**config.mk**
```make
export PLATFORM = asap7
export DESIGN_NAME = i2c_req_arbiter_flat
export DESIGN_NICKNAME = d
export VERILOG_FILES = /design/src/rtl/i2c_pkg.sv /design/src/rtl/i2c_req_arbiter_if.sv /design/src/rtl/i2c_req_arbiter_rr_pick.sv /design/src/rtl/i2c_req_arbiter.sv /design/src/flat_wrapper.sv
export SDC_FILE = /design/constraint.sdc
export NUM_CORES = 1
export LEC_CHECK = 0
export BUFFER_PORTS_ARGS = -buffer_cell BUFx4_ASAP7_75t_R
export CAP_MARGIN = 30
export CORE_ASPECT_RATIO = 1.4
export CORE_MARGIN = 3
export CORE_UTILIZATION = 47
export CORNER = BC
export DETAILED_ROUTE_END_ITERATION = 16
export PLACE_DENSITY_LB_ADDON = 0.12
export SLEW_MARGIN = 25
export SYNTH_ARGS = -nofsm -noshare
export SYNTH_HDL_FRONTEND = slang
export SYNTH_SLANG_ARGS = --single-unit
```
**constraint.sdc**
```tcl
# times in ps, capacitances in fF
create_clock -name clk -period 330 [get_ports clk]
set_input_delay 16.5 -clock clk [delete_from_list [all_inputs] [get_ports clk]]
set_output_delay 16.5 -clock clk [all_outputs]
set_load 0.5 [all_outputs]
```
**src/rtl/i2c_pkg.sv**
```systemverilog
// Shared definitions for the I2C request arbiter: descriptor field widths,
// FSM state encoding, the latched descriptor record and an index-width helper.
package i2c_pkg;

  // Width of a 7-bit I2C slave address.
  localparam int ADDR_W = 7;

  // Width of a transfer byte count.
  localparam int CT_W = 8;

  // Arbiter FSM states. The encoding is fixed so state dumps read consistently.
  typedef enum logic [2:0] {
    ST_IDLE    = 3'd0,
    ST_GRANT   = 3'd1,
    ST_LAUNCH  = 3'd2,
    ST_WAIT    = 3'd3,
    ST_RELEASE = 3'd4
  } state_t;

  // One requester's transaction descriptor, as presented to the I2C master.
  typedef struct packed {
    logic              rw;       // 0 write, 1 read
    logic [ADDR_W-1:0] s_add;    // slave address
    logic [CT_W-1:0]   byte_ct;  // number of bytes; 0 is rejected
  } desc_t;

  // Bits needed to index n items. Never less than one bit, so a single
  // requester still gets a legal vector width.
  function automatic int idx_w(input int n);
    return (n > 1) ? $clog2(n) : 1;
  endfunction

endpackage

```
**src/rtl/i2c_req_arbiter_if.sv**
```systemverilog
// Bundle of the requester-side and I2C-master-side signals of the arbiter.
// The slave modport is the arbiter's own view: it serves requesters and
// drives the descriptor into the I2C master. The master modport is the view
// of the surrounding logic (requesters plus the I2C master) that drives the
// requests and the completion pulse.
interface i2c_req_arbiter_if
  import i2c_pkg::*;
#(
  parameter int NREQ = 4
);

  // Requester side: level requests and packed per-requester descriptors.
  logic [NREQ-1:0]        req;
  logic [NREQ-1:0]        rw_i;
  logic [ADDR_W*NREQ-1:0] s_add_i;
  logic [CT_W*NREQ-1:0]   byte_ct_i;

  // Requester side: grant level and completion / error pulses.
  logic [NREQ-1:0]        gnt;
  logic [NREQ-1:0]        done;
  logic [NREQ-1:0]        err;

  // I2C master side: start pulse, descriptor, and end-of-transfer pulse.
  logic                   m_st;
  logic                   m_rw;
  logic [ADDR_W-1:0]      m_s_add;
  logic [CT_W-1:0]        m_byte_ct;
  logic                   m_done;

  modport slave (
    input  req, rw_i, s_add_i, byte_ct_i, m_done,
    output gnt, done, err, m_st, m_rw, m_s_add, m_byte_ct
  );

  modport master (
    output req, rw_i, s_add_i, byte_ct_i, m_done,
    input  gnt, done, err, m_st, m_rw, m_s_add, m_byte_ct
  );

endinterface

```
**src/rtl/i2c_req_arbiter_rr_pick.sv**
```systemverilog
// Round-robin picker: purely combinational. Scans the request vector
// starting at ptr, wrapping modulo NREQ, and reports the first requester
// found as a one-hot vector, as an index, and with a valid flag.
module rr_pick
  import i2c_pkg::*;
#(
  parameter int NREQ = 4,
  parameter int IW   = idx_w(NREQ)
) (
  input  logic [NREQ-1:0] req,
  input  logic [IW-1:0]   ptr,
  output logic [NREQ-1:0] winner,
  output logic [IW-1:0]   idx,
  output logic            valid
);

  // Walk the requesters in priority order ptr, ptr+1, ... and keep the first hit.
  always_comb begin : p_pick
    int cand;
    // NOTE: every output of a combinational block gets a default before any
    // branch; a path that leaves one unassigned would infer a latch.
    winner = '0;
    idx    = '0;
    valid  = 1'b0;
    cand   = 0;
    for (int i = 0; i < NREQ; i++) begin
      // ptr is always below NREQ, so one conditional subtract is the wrap.
      cand = int'(ptr) + i;
      if (cand >= NREQ) begin
        cand = cand - NREQ;
      end
      if (!valid && req[IW'(cand)]) begin
        valid              = 1'b1;
        idx                = IW'(cand);
        winner[IW'(cand)]  = 1'b1;
      end
    end
  end

endmodule

```
**src/rtl/i2c_req_arbiter.sv**
```systemverilog
// I2C request arbiter: shares one I2C master among NREQ requesters.
// Round-robin selection, one transaction at a time through the states
// IDLE -> GRANT -> LAUNCH -> WAIT -> RELEASE. A zero byte count is rejected
// in GRANT with an err pulse and never reaches the master.
//
// Optional feature: define I2C_ARB_TIMEOUT_EN to add a WAIT watchdog of
// TO_CYCLES clocks that ends a stuck transfer with err instead of done.
// Without the macro WAIT waits for m_done indefinitely.
//
// Reset rs is synchronous and active-low; the I2C master must share it,
// because a reset in mid-transfer is abandoned silently.
module i2c_req_arbiter
  import i2c_pkg::*;
#(
  parameter int NREQ      = 4,
  parameter int TO_CYCLES = 4096
) (
  input  logic                clk,
  input  logic                rs,
  i2c_req_arbiter_if.slave    bus
);

  localparam int IW = idx_w(NREQ);

  // A watchdog limit below 2 cycles could never count; refuse to build.
  if (TO_CYCLES < 2) begin : g_bad_to_cycles
    $error("i2c_req_arbiter: TO_CYCLES must be at least 2");
  end

  // ---------------------------------------------------------------------------
  // Requester descriptors, unpacked from the flat buses
  // ---------------------------------------------------------------------------
  desc_t in_desc [NREQ];

  for (genvar k = 0; k < NREQ; k++) begin : g_unpack
    assign in_desc[k] = {bus.rw_i[k],
                         bus.s_add_i[k*ADDR_W +: ADDR_W],
                         bus.byte_ct_i[k*CT_W +: CT_W]};
  end

  // ---------------------------------------------------------------------------
  // Round-robin selection
  // ---------------------------------------------------------------------------
  logic [IW-1:0]   ptr_q, ptr_d;
  logic [NREQ-1:0] pick_oh;
  logic [IW-1:0]   pick_idx;
  logic            pick_valid;
  desc_t           pick_desc;

  rr_pick #(
    .NREQ (NREQ),
    .IW   (IW)
  ) u_rr_pick (
    .req    (bus.req),
    .ptr    (ptr_q),
    .winner (pick_oh),
    .idx    (pick_idx),
    .valid  (pick_valid)
  );

  assign pick_desc = in_desc[pick_idx];

  // ---------------------------------------------------------------------------
  // FSM state and registered outputs
  // ---------------------------------------------------------------------------
  state_t          state_q, state_d;
  logic [IW-1:0]   win_q, win_d;
  logic [NREQ-1:0] win_oh;
  logic [NREQ-1:0] gnt_q, gnt_d;
  logic [NREQ-1:0] done_q, done_d;
  logic [NREQ-1:0] err_q, err_d;
  logic            st_q, st_d;
  desc_t           desc_q, desc_d;

`ifdef I2C_ARB_TIMEOUT_EN
  localparam int CW = idx_w(TO_CYCLES);
  logic [CW-1:0]   cnt_q, cnt_d;
`endif

  // The winner latched in GRANT, as a one-hot mask for done/err pulses.
  assign win_oh = NREQ'(1) << win_q;

  // Next-state and next-output logic. done, err and m_st are pulses, so they
  // default low every cycle; gnt and the descriptor hold unless changed.
  always_comb begin
    state_d = state_q;
    ptr_d   = ptr_q;
    win_d   = win_q;
    gnt_d   = gnt_q;
    done_d  = '0;
    err_d   = '0;
    st_d    = 1'b0;
    desc_d  = desc_q;
`ifdef I2C_ARB_TIMEOUT_EN
    cnt_d   = cnt_q;
`endif

    case (state_q)
      ST_IDLE: begin
        if (pick_valid) begin
          state_d = ST_GRANT;
          win_d   = pick_idx;
          // The pointer advances past the winner even if it is rejected, so a
          // requester stuck on a zero count cannot starve the others.
          ptr_d   = (pick_idx == IW'(NREQ - 1)) ? '0 : pick_idx + 1'b1;
          desc_d  = pick_desc;
          // A zero-byte request is refused: err is visible in the GRANT cycle
          // and gnt never rises for it.
          if (pick_desc.byte_ct == '0) begin
            err_d = pick_oh;
          end else begin
            gnt_d = pick_oh;
          end
        end
      end

      ST_GRANT: begin
        if (desc_q.byte_ct == '0) begin
          state_d = ST_RELEASE;
          gnt_d   = '0;
          desc_d  = '0;
        end else begin
          state_d = ST_LAUNCH;
          st_d    = 1'b1;
        end
      end

      ST_LAUNCH: begin
        state_d = ST_WAIT;
`ifdef I2C_ARB_TIMEOUT_EN
        cnt_d   = '0;
`endif
      end

      ST_WAIT: begin
        // m_done wins over a watchdog expiry in the same cycle.
        if (bus.m_done) begin
          state_d = ST_RELEASE;
          done_d  = win_oh;
          gnt_d   = '0;
          desc_d  = '0;
        end
`ifdef I2C_ARB_TIMEOUT_EN
        else if (cnt_q == CW'(TO_CYCLES - 1)) begin
          state_d = ST_RELEASE;
          err_d   = win_oh;
          gnt_d   = '0;
          desc_d  = '0;
        end else begin
          cnt_d = cnt_q + 1'b1;
        end
`endif
      end

      ST_RELEASE: begin
        // One bus-free cycle before the next arbitration.
        state_d = ST_IDLE;
        gnt_d   = '0;
        desc_d  = '0;
      end

      default: begin
        state_d = ST_IDLE;
        gnt_d   = '0;
        desc_d  = '0;
      end
    endcase
  end

  // State, pointer and output registers with synchronous active-low reset.
  always_ff @(posedge clk) begin
    // NOTE: the reset is synchronous: rs is tested inside the clocked block,
    // so it only takes effect on a rising clk edge, like any other data input.
    if (!rs) begin
      state_q <= ST_IDLE;
      ptr_q   <= '0;
      win_q   <= '0;
      gnt_q   <= '0;
      done_q  <= '0;
      err_q   <= '0;
      st_q    <= 1'b0;
      desc_q  <= '0;
`ifdef I2C_ARB_TIMEOUT_EN
      cnt_q   <= '0;
`endif
    end else begin
      // NOTE: non-blocking assignments make every register update from the
      // values present before the edge, independent of statement order.
      state_q <= state_d;
      ptr_q   <= ptr_d;
      win_q   <= win_d;
      gnt_q   <= gnt_d;
      done_q  <= done_d;
      err_q   <= err_d;
      st_q    <= st_d;
      desc_q  <= desc_d;
`ifdef I2C_ARB_TIMEOUT_EN
      cnt_q   <= cnt_d;
`endif
    end
  end

  // ---------------------------------------------------------------------------
  // Outputs
  // ---------------------------------------------------------------------------
  assign bus.gnt       = gnt_q;
  assign bus.done      = done_q;
  assign bus.err       = err_q;
  assign bus.m_st      = st_q;
  assign bus.m_rw      = desc_q.rw;
  assign bus.m_s_add   = desc_q.s_add;
  assign bus.m_byte_ct = desc_q.byte_ct;

endmodule

```
**src/flat_wrapper.sv**
```systemverilog
// flat-port wrapper written by rule: the top's interface ports become plain ports
module i2c_req_arbiter_flat import i2c_pkg::*;
#(
  parameter int NREQ      = 4,
  parameter int TO_CYCLES = 4096
)
  (clk, rs, bus_req, bus_rw_i, bus_s_add_i, bus_byte_ct_i, bus_m_done, bus_gnt, bus_done, bus_err, bus_m_st, bus_m_rw, bus_m_s_add, bus_m_byte_ct);
  i2c_req_arbiter_if #(.NREQ(NREQ)) bus_i ();
  input  logic clk;
  input  logic rs;
  input wire logic [$bits(bus_i.req)-1:0] bus_req;
  input wire logic [$bits(bus_i.rw_i)-1:0] bus_rw_i;
  input wire logic [$bits(bus_i.s_add_i)-1:0] bus_s_add_i;
  input wire logic [$bits(bus_i.byte_ct_i)-1:0] bus_byte_ct_i;
  input wire logic [$bits(bus_i.m_done)-1:0] bus_m_done;
  output wire logic [$bits(bus_i.gnt)-1:0] bus_gnt;
  output wire logic [$bits(bus_i.done)-1:0] bus_done;
  output wire logic [$bits(bus_i.err)-1:0] bus_err;
  output wire logic [$bits(bus_i.m_st)-1:0] bus_m_st;
  output wire logic [$bits(bus_i.m_rw)-1:0] bus_m_rw;
  output wire logic [$bits(bus_i.m_s_add)-1:0] bus_m_s_add;
  output wire logic [$bits(bus_i.m_byte_ct)-1:0] bus_m_byte_ct;
  assign bus_i.req = bus_req;
  assign bus_i.rw_i = bus_rw_i;
  assign bus_i.s_add_i = bus_s_add_i;
  assign bus_i.byte_ct_i = bus_byte_ct_i;
  assign bus_i.m_done = bus_m_done;
  assign bus_gnt = bus_i.gnt;
  assign bus_done = bus_i.done;
  assign bus_err = bus_i.err;
  assign bus_m_st = bus_i.m_st;
  assign bus_m_rw = bus_i.m_rw;
  assign bus_m_s_add = bus_i.m_s_add;
  assign bus_m_byte_ct = bus_i.m_byte_ct;
  i2c_req_arbiter #(.NREQ(NREQ), .TO_CYCLES(TO_CYCLES)) u_core (.clk(clk), .rs(rs), .bus(bus_i));
endmodule
```
==> flow_summary_export.csv, run 1 <==
group,metric,value,unit
outcome,outcome,"finished clean",
placement,dp.cells,414,
routing,drt-pass1-iter-count,2,
logic_synthesis,synthArstFlopShare,0,%
placement,portBuffers,95,
global_route,grt_max_degree,21,
worst_setup_path,crit_required,362,ps
routing,drt_iter0_drc,101,
timing,period_needed,291,ps
clock_network,cts_max_level,2,
pwr,p_comb_share,59.0,%
logic_synthesis,synth_most_common_cell,"AND2x2",
logic_synthesis,yosysUniqueCellTypes,30,
logic_synthesis,synthTopCellsByCount,"39 x AND2x2, 38 x INVx1, 32 x DFFHQNx1",
clock_network,clk_pin_slew,24,ps
routing,wl_m3,352,um
die,dieArea,204,sq um
timing,finalSetupTns,0,ps
worst_setup_path,critPathLaunchType,"flip-flop",
pwr,p_leak,27.5,nW
pwr,p_sw,306,uW
clock_network,cts_made_buffers,5,
timing,fmax,3440,MHz
routing,wl_m4,166,um
logic_synthesis,yosys_most_used_dff,"DFFHQNx1",
placement,hpwl,767,um
finish,utilization,66.3,%
finish,fin_nets,423,
global_route,grt-ovfl-total,0,
finish,fin_cells,423,
clock_network,cts_resized,0,
timing,rsz0062_at_grt,"false",
pwr,p_per_area,19500,mW/mm^2
clock_network,root_buffer,"BUFx2",
worst_setup_path,critPathArrivalTime,322,ps
clock_network,clk_latency,37,ps
pwr,internal-power,538,uW
timing,fin_crit_sh,88.0,%
logic_synthesis,ys_ff_latch,32,
timing,hold_viol,0,
pwr,power_frac_clock,11.5,%
clock_network,clock_path_buffers,2,
timing,finalSetupViolations,0,
worst_setup_path,endpoint_kind,"flip-flop",
pwr,irDropWorstVdd,4340,uV
pwr,p_seq_share,29.5,%
logic_synthesis,synth_area,31.9,sq um
timing,worst_slack,39.5,ps
die,initial_utilization,48.9,%
logic_synthesis,yosysTopAreaCell,"DFFHQNx1",
routing,drc,0,
die,num_rows,35,
finish,fillers,376,
finish,num_antenna_cells,0,
logic_synthesis,syn_avg_cell_area,0.121,sq um
routing,drtAntennaViolNets,0,
timing,worst_slew_pin_slew,118,ps
routing,routed_via_density,6.20,
finish,area_growth,35.5,%
logic_synthesis,synth_cells,263,
timing,slew_headroom,63.1,%
logic_synthesis,yosys-top-cells-area,"DFFHQNx1 29%, AND2x2 11%, AO211x2 10%",
global_route,first_global_vias,2593,
placement,dp_slack,36.9,ps
die,die_h,15.8,um
clock_network,cts_tree,"built",
worst_setup_path,cp_max_fo,18,
logic_synthesis,yosysSeqAreaShare,29.2,%
pwr,power_switching_share,36.3,%
routing,wl_per_cell,2.12,um
logic_synthesis,synth_top_area_share,29.2,%
routing,vias,2621,
timing,final-max-slew-violation-count,0,
routing,drt-m2-wl,242,um
worst_setup_path,ff2ff_setup_slack,39,ps
global_route,grt_usage,5.21,%
die,dieWidth,13.0,um
finish,layout-drive-gt1-share,55.0,%
logic_synthesis,ys_warn_count,1,
die,core,65.3,sq um
run,maxCapViolations,0,
timing,skew,3.63,ps
global_route,grt_pass1_wl,1320,um
worst_setup_path,path_class,"flip-flop to flip-flop",
clock_network,numClockSinks,32,
routing,routed_wirelength,897,um
placement,routabilityCongestion,0.518,
hold_path,hp-class,"input port to flip-flop",
die,ioPinCount,100,
## repair_timing
action	CTS	global route
setup buffers	0	0
hold buffers	1	0
hold endpoints to repair	1	0
## final cells by class
cell class                 count  area, sq um  share of cell area (%)
inverter                      39         1.72                    3.97
multi-input combinational    171         19.2                    44.5
tap                           70         2.04                    4.72
clock buffer                   7        0.671                    1.55
tie                            4        0.175                   0.404
clock inverter                 1       0.0729                   0.168
sequential                    32         9.33                    21.6
timing repair buffer          99         10.0                    23.2
## registers in the layout, summed over array words and instances, names as in the netlist
register / cells
u_core.bus.done: 4
u_core.bus.m_st: 1
u_core.win_q: 2
u_core.bus.m_rw: 1
u_core.bus.m_byte_ct: 8
u_core.ptr_q: 2
u_core.bus.err: 2
u_core.bus.gnt: 2
u_core.state_q: 3
u_core.bus.m_s_add: 7
## cells in the final DEF (no fill, tap or decap), types with 3 or more instances in the layout
cell type,count
AND2x2,39
AND3x1,15
AO211x2,14
AO21x1,12
AO32x1,8
AOI22x1,3
BUFx2,7
BUFx3,3
BUFx4,95
DFFHQNx1,32
INVx1,38
NAND2x1,7
OA211x2,23
OA21x2,3
OAI21x1,6
OAI22x1,3
OR3x1,17
OR4x1,5
TIELOx1,4
## critical path, cell delays in order (launching register included)
cell	delay, ps
DFFHQNx1	51
NAND2x1	16
AO21x1	42
OAI21x1	59
AO21x1	30
OAI21x1	14
AND5x2	34
AND2x2	18
AND3x1	18
## path summary, 6_finish.rpt
check | startpoint | endpoint | cells after the start
hold / removal | rs | u_core.state_q[0]$_SDFFE_PN0P_ | 2
setup / recovery | u_core.ptr_q[0]$_SDFFE_PN0P_ | u_core.bus.err[1]$_SDFF_PN0_ | 8
setup reg to reg | u_core.ptr_q[0]$_SDFFE_PN0P_ | u_core.bus.err[1]$_SDFF_PN0_ | 8
hold reg to reg | u_core.bus.m_byte_ct[4]$_SDFFE_PN0P_ | u_core.bus.m_byte_ct[4]$_SDFFE_PN0P_ | 1
## cell families after synthesis
family / share of synthesized area [%]
buffers and inverters: 10.4
other: 0.137
AND/OR/NAND/NOR: 25.7
flip-flops: 29.2
AO/OA/AOI/OAI: 34.0
XOR/XNOR: 0.502
## routing by layer
layer	share of wire [%]	global-route usage, %	vias to the layer above
M1	-	-	1099
M2	27	8.03	1283
M3	39	8.77	164
M4	19	4.74	75
M5	15	4.75	0
M6	0	0	0
M7	0	0	-
## metrics by stage
step	power, mW	cell area [sq um]	hold slack, ps
after floorplan	0.647	32.1	16.0
after global placement	0.755	42.5	35.7
after detailed placement	0.759	42.5	35.5
after CTS	0.852	43.3	0.280
after global routing	0.880	43.3	0.951
final	0.844	43.3	1.11
## power groups by stage
stage | clock [mW] | combinational (mW) | sequential, mW
2_1_floorplan | 0 | 0.393 | 0.254
3_3_place_gp | 0 | 0.499 | 0.256
3_5_place_dp | 0 | 0.503 | 0.256
4_1_cts | 0.0985 | 0.504 | 0.249
5_1_grt | 0.103 | 0.526 | 0.252
6_report | 0.0970 | 0.498 | 0.249
Power figures use the tool's default switching activity.
==> run 2: changes to the inputs <==
--- a/config.mk
+++ b/config.mk
@@ -12,7 +12,7 @@
 export CORE_UTILIZATION = 47
 export CORNER = BC
 export DETAILED_ROUTE_END_ITERATION = 16
-export PLACE_DENSITY_LB_ADDON = 0.12
+export PLACE_DENSITY_LB_ADDON = 0.2
 export SLEW_MARGIN = 25
 export SYNTH_ARGS = -nofsm -noshare
 export SYNTH_HDL_FRONTEND = slang
==> run 2 against run 1 <==
  * Hold slack improved by 4.9 ps
  * Critical endpoint unchanged
  * Fmax increased by 4.5%
  * Die area unchanged
  * Critical path type unchanged
  * First-iteration DRC count decreased by 29%
  * Utilization unchanged
  * Via count increased by 2.3%
  * Register-to-register slack improved by 13 ps
  * Design area unchanged
==> flow_summary_export.csv, run 2 (synthesis results as in run 1) <==
group,metric,value,unit
outcome,outcome,"finished clean",
finish,mostFrequentLayoutCells,"95 x BUFx4, 39 x AND2x2, 38 x INVx1",
timing,fin_crit_sh,84.2,%
finish,num_antenna_cells,0,
finish,area_growth,35.5,%
global_route,first_global_vias,2616,
worst_setup_path,crit_path_cell_trace,"NAND2x1 -> AO21x1 -> OAI21x1 -> BUFx3 -> AO211x2 -> AOI22x1 -> AND5x2 -> AND2x2 -> AND3x1",
placement,routabilityCongestion,0.507,
die,num_rows,35,
placement,dp_slack,50.9,ps
timing,finalSetupTns,0,ps
finish,utilization,66.3,%
timing,fmax,3600,MHz
routing,wl_per_cell,2.17,um
worst_setup_path,cp_max_fo,26,
finish,multi_input_area,19.2,sq um
finish,layout-drive-gt1-share,55.1,%
timing,worst_slew_pin_slew,121,ps
pwr,p_leak,27.5,nW
global_route,grt_usage,5.30,%
clock_network,cts_max_level,2,
finish,fillers,374,
routing,drt-pass1-iter-count,4,
clock_network,clk_pin_slew,24,ps
timing,skew,3.47,ps
die,initial_utilization,48.9,%
worst_setup_path,rr_worst_depth,9,
finish,fin_nets,424,
pwr,p_per_area,19400,mW/mm^2
worst_setup_path,slowest_delay,51,ps
timing,finalSetupViolations,0,
timing,worst_slack,52.0,ps
worst_setup_path,critPathArrivalTime,311,ps
worst_setup_path,path_class,"flip-flop to flip-flop",
routing,routed_via_density,6.33,
placement,portBuffers,95,
clock_network,cts_tree,"built",
clock_network,ctsHoldBuffers,1,
finish,largest_register_ffs,8,
die,dieArea,204,sq um
worst_setup_path,ff2ff_setup_slack,52,ps
die,dieWidth,13.0,um
clock_network,cts_setup_buffers,0,
routing,vias,2682,
die,core,65.3,sq um
timing,final-max-slew-violation-count,0,
timing,rsz0062_at_grt,"false",
worst_setup_path,crit_required,363,ps
worst_setup_path,rr_endpoint,"u_core.bus.err[1]$_SDFF_PN0_",
clock_network,clk_latency,38,ps
routing,routed_wirelength,921,um
worst_setup_path,critPathLaunchType,"flip-flop",
routing,drt_iter0_drc,72,
clock_network,numClockSinks,32,
hold_path,hp-class,"input port to flip-flop",
finish,seq_area,9.33,sq um
finish,final_common_cell,"BUFx4",
clock_network,root_buffer,"BUFx2",
run,maxCapViolations,0,
worst_setup_path,endpoint_kind,"flip-flop",
worst_setup_path,crit_end,"u_core.bus.err[1]$_SDFF_PN0_",
timing,slew_headroom,62.3,%
global_route,grt-ovfl-total,0,
pwr,irDropWorstVdd,5210,uV
routing,drc,0,
worst_setup_path,timing.rr.start,"u_core.ptr_q[0]$_SDFFE_PN0P_",
clock_network,cts_made_buffers,5,
clock_network,clock_path_buffers,2,
worst_setup_path,cp-startpoint,"u_core.ptr_q[0]$_SDFFE_PN0P_",
routing,drtAntennaViolNets,0,
timing,hold_viol,0,
global_route,grt_max_degree,27,
worst_setup_path,cpMaxStageDelayCell,"DFFHQNx1",
die,ioPinCount,100,
die,die_h,15.8,um
clock_network,cts_resized,0,
timing,period_needed,278,ps
placement,hpwl,781,um
global_route,grt_pass1_wl,1330,um
==> run 2: area by class of cell <==
type	count	share of cell area, %
Clock inverter	1	0.168
Timing Repair Buffer	100	23.3
Clock buffer	7	1.38
Inverter	39	3.97
Sequential cell	32	21.6
Multi-Input combinational cell	171	44.5
Tie cell	4	0.404
Tap cell	70	4.72
==> run 2: how the worst min path moves through the flow <==
| stage | slack (ps) | start | cells after the start | to |
|---|---|---|---|---|
| final | 6 | bus_req[0] | 3 | u_core.bus.err[0]$_SDFF_PN0_ |
| after global routing | 4 | bus_req[0] | 3 | u_core.bus.err[0]$_SDFF_PN0_ |
| after CTS | 0.1 | rs | 2 | u_core.state_q[0]$_SDFFE_PN0P_ |
| after detailed placement | 36 | u_core.bus.m_byte_ct[5]$_SDFFE_PN0P_ | 1 | u_core.bus.m_byte_ct[5]$_SDFFE_PN0P_ |
| after global placement | 36 | u_core.bus.m_byte_ct[4]$_SDFFE_PN0P_ | 1 | u_core.bus.m_byte_ct[4]$_SDFFE_PN0P_ |
| after floorplan | 16 | bus_req[0] | 1 | u_core.bus.err[0]$_SDFF_PN0_ |
==> run 2: critical path: cells and delay by family (launching register included) <==
family                 cells  cell delay, ps
AOI/OAI and AO/OA          4              97
buffers and inverters      1              32
DFF                        1              51
and+or+nand+nor            4              84
==> run 2: per-stage QoR <==
| step | power (mW) | instances | cell area, sq um | hold slack [ps] |
|---|---|---|---|---|
| after floorplan | 0.647 | 266 | 32.1 | 16.0 |
| after global routing | 0.872 | 424 | 43.3 | 3.72 |
| after detailed placement | 0.759 | 414 | 42.5 | 35.6 |
| final | 0.839 | 424 | 43.3 | 6.04 |
| after global placement | 0.756 | 414 | 42.5 | 35.5 |
| after CTS | 0.845 | 423 | 43.2 | 0.124 |
==> run 2: power breakdown <==
group / switching [mW] / internal [mW] / total, mW
Clock: 0.0528 / 0.0365 / 0.0893
Combinational: 0.234 / 0.267 / 0.501
Sequential: 0.0245 / 0.225 / 0.250
Total: 0.311 / 0.528 / 0.839
==> run 2: layer usage <==
layer | wire length (um) | GRT usage [%]
M3 | 376 | 9.22
M5 | 139 | 5.18
M4 | 157 | 4.72
M6 | 0 | 0
M2 | 246 | 7.61
M7 | 0 | 0
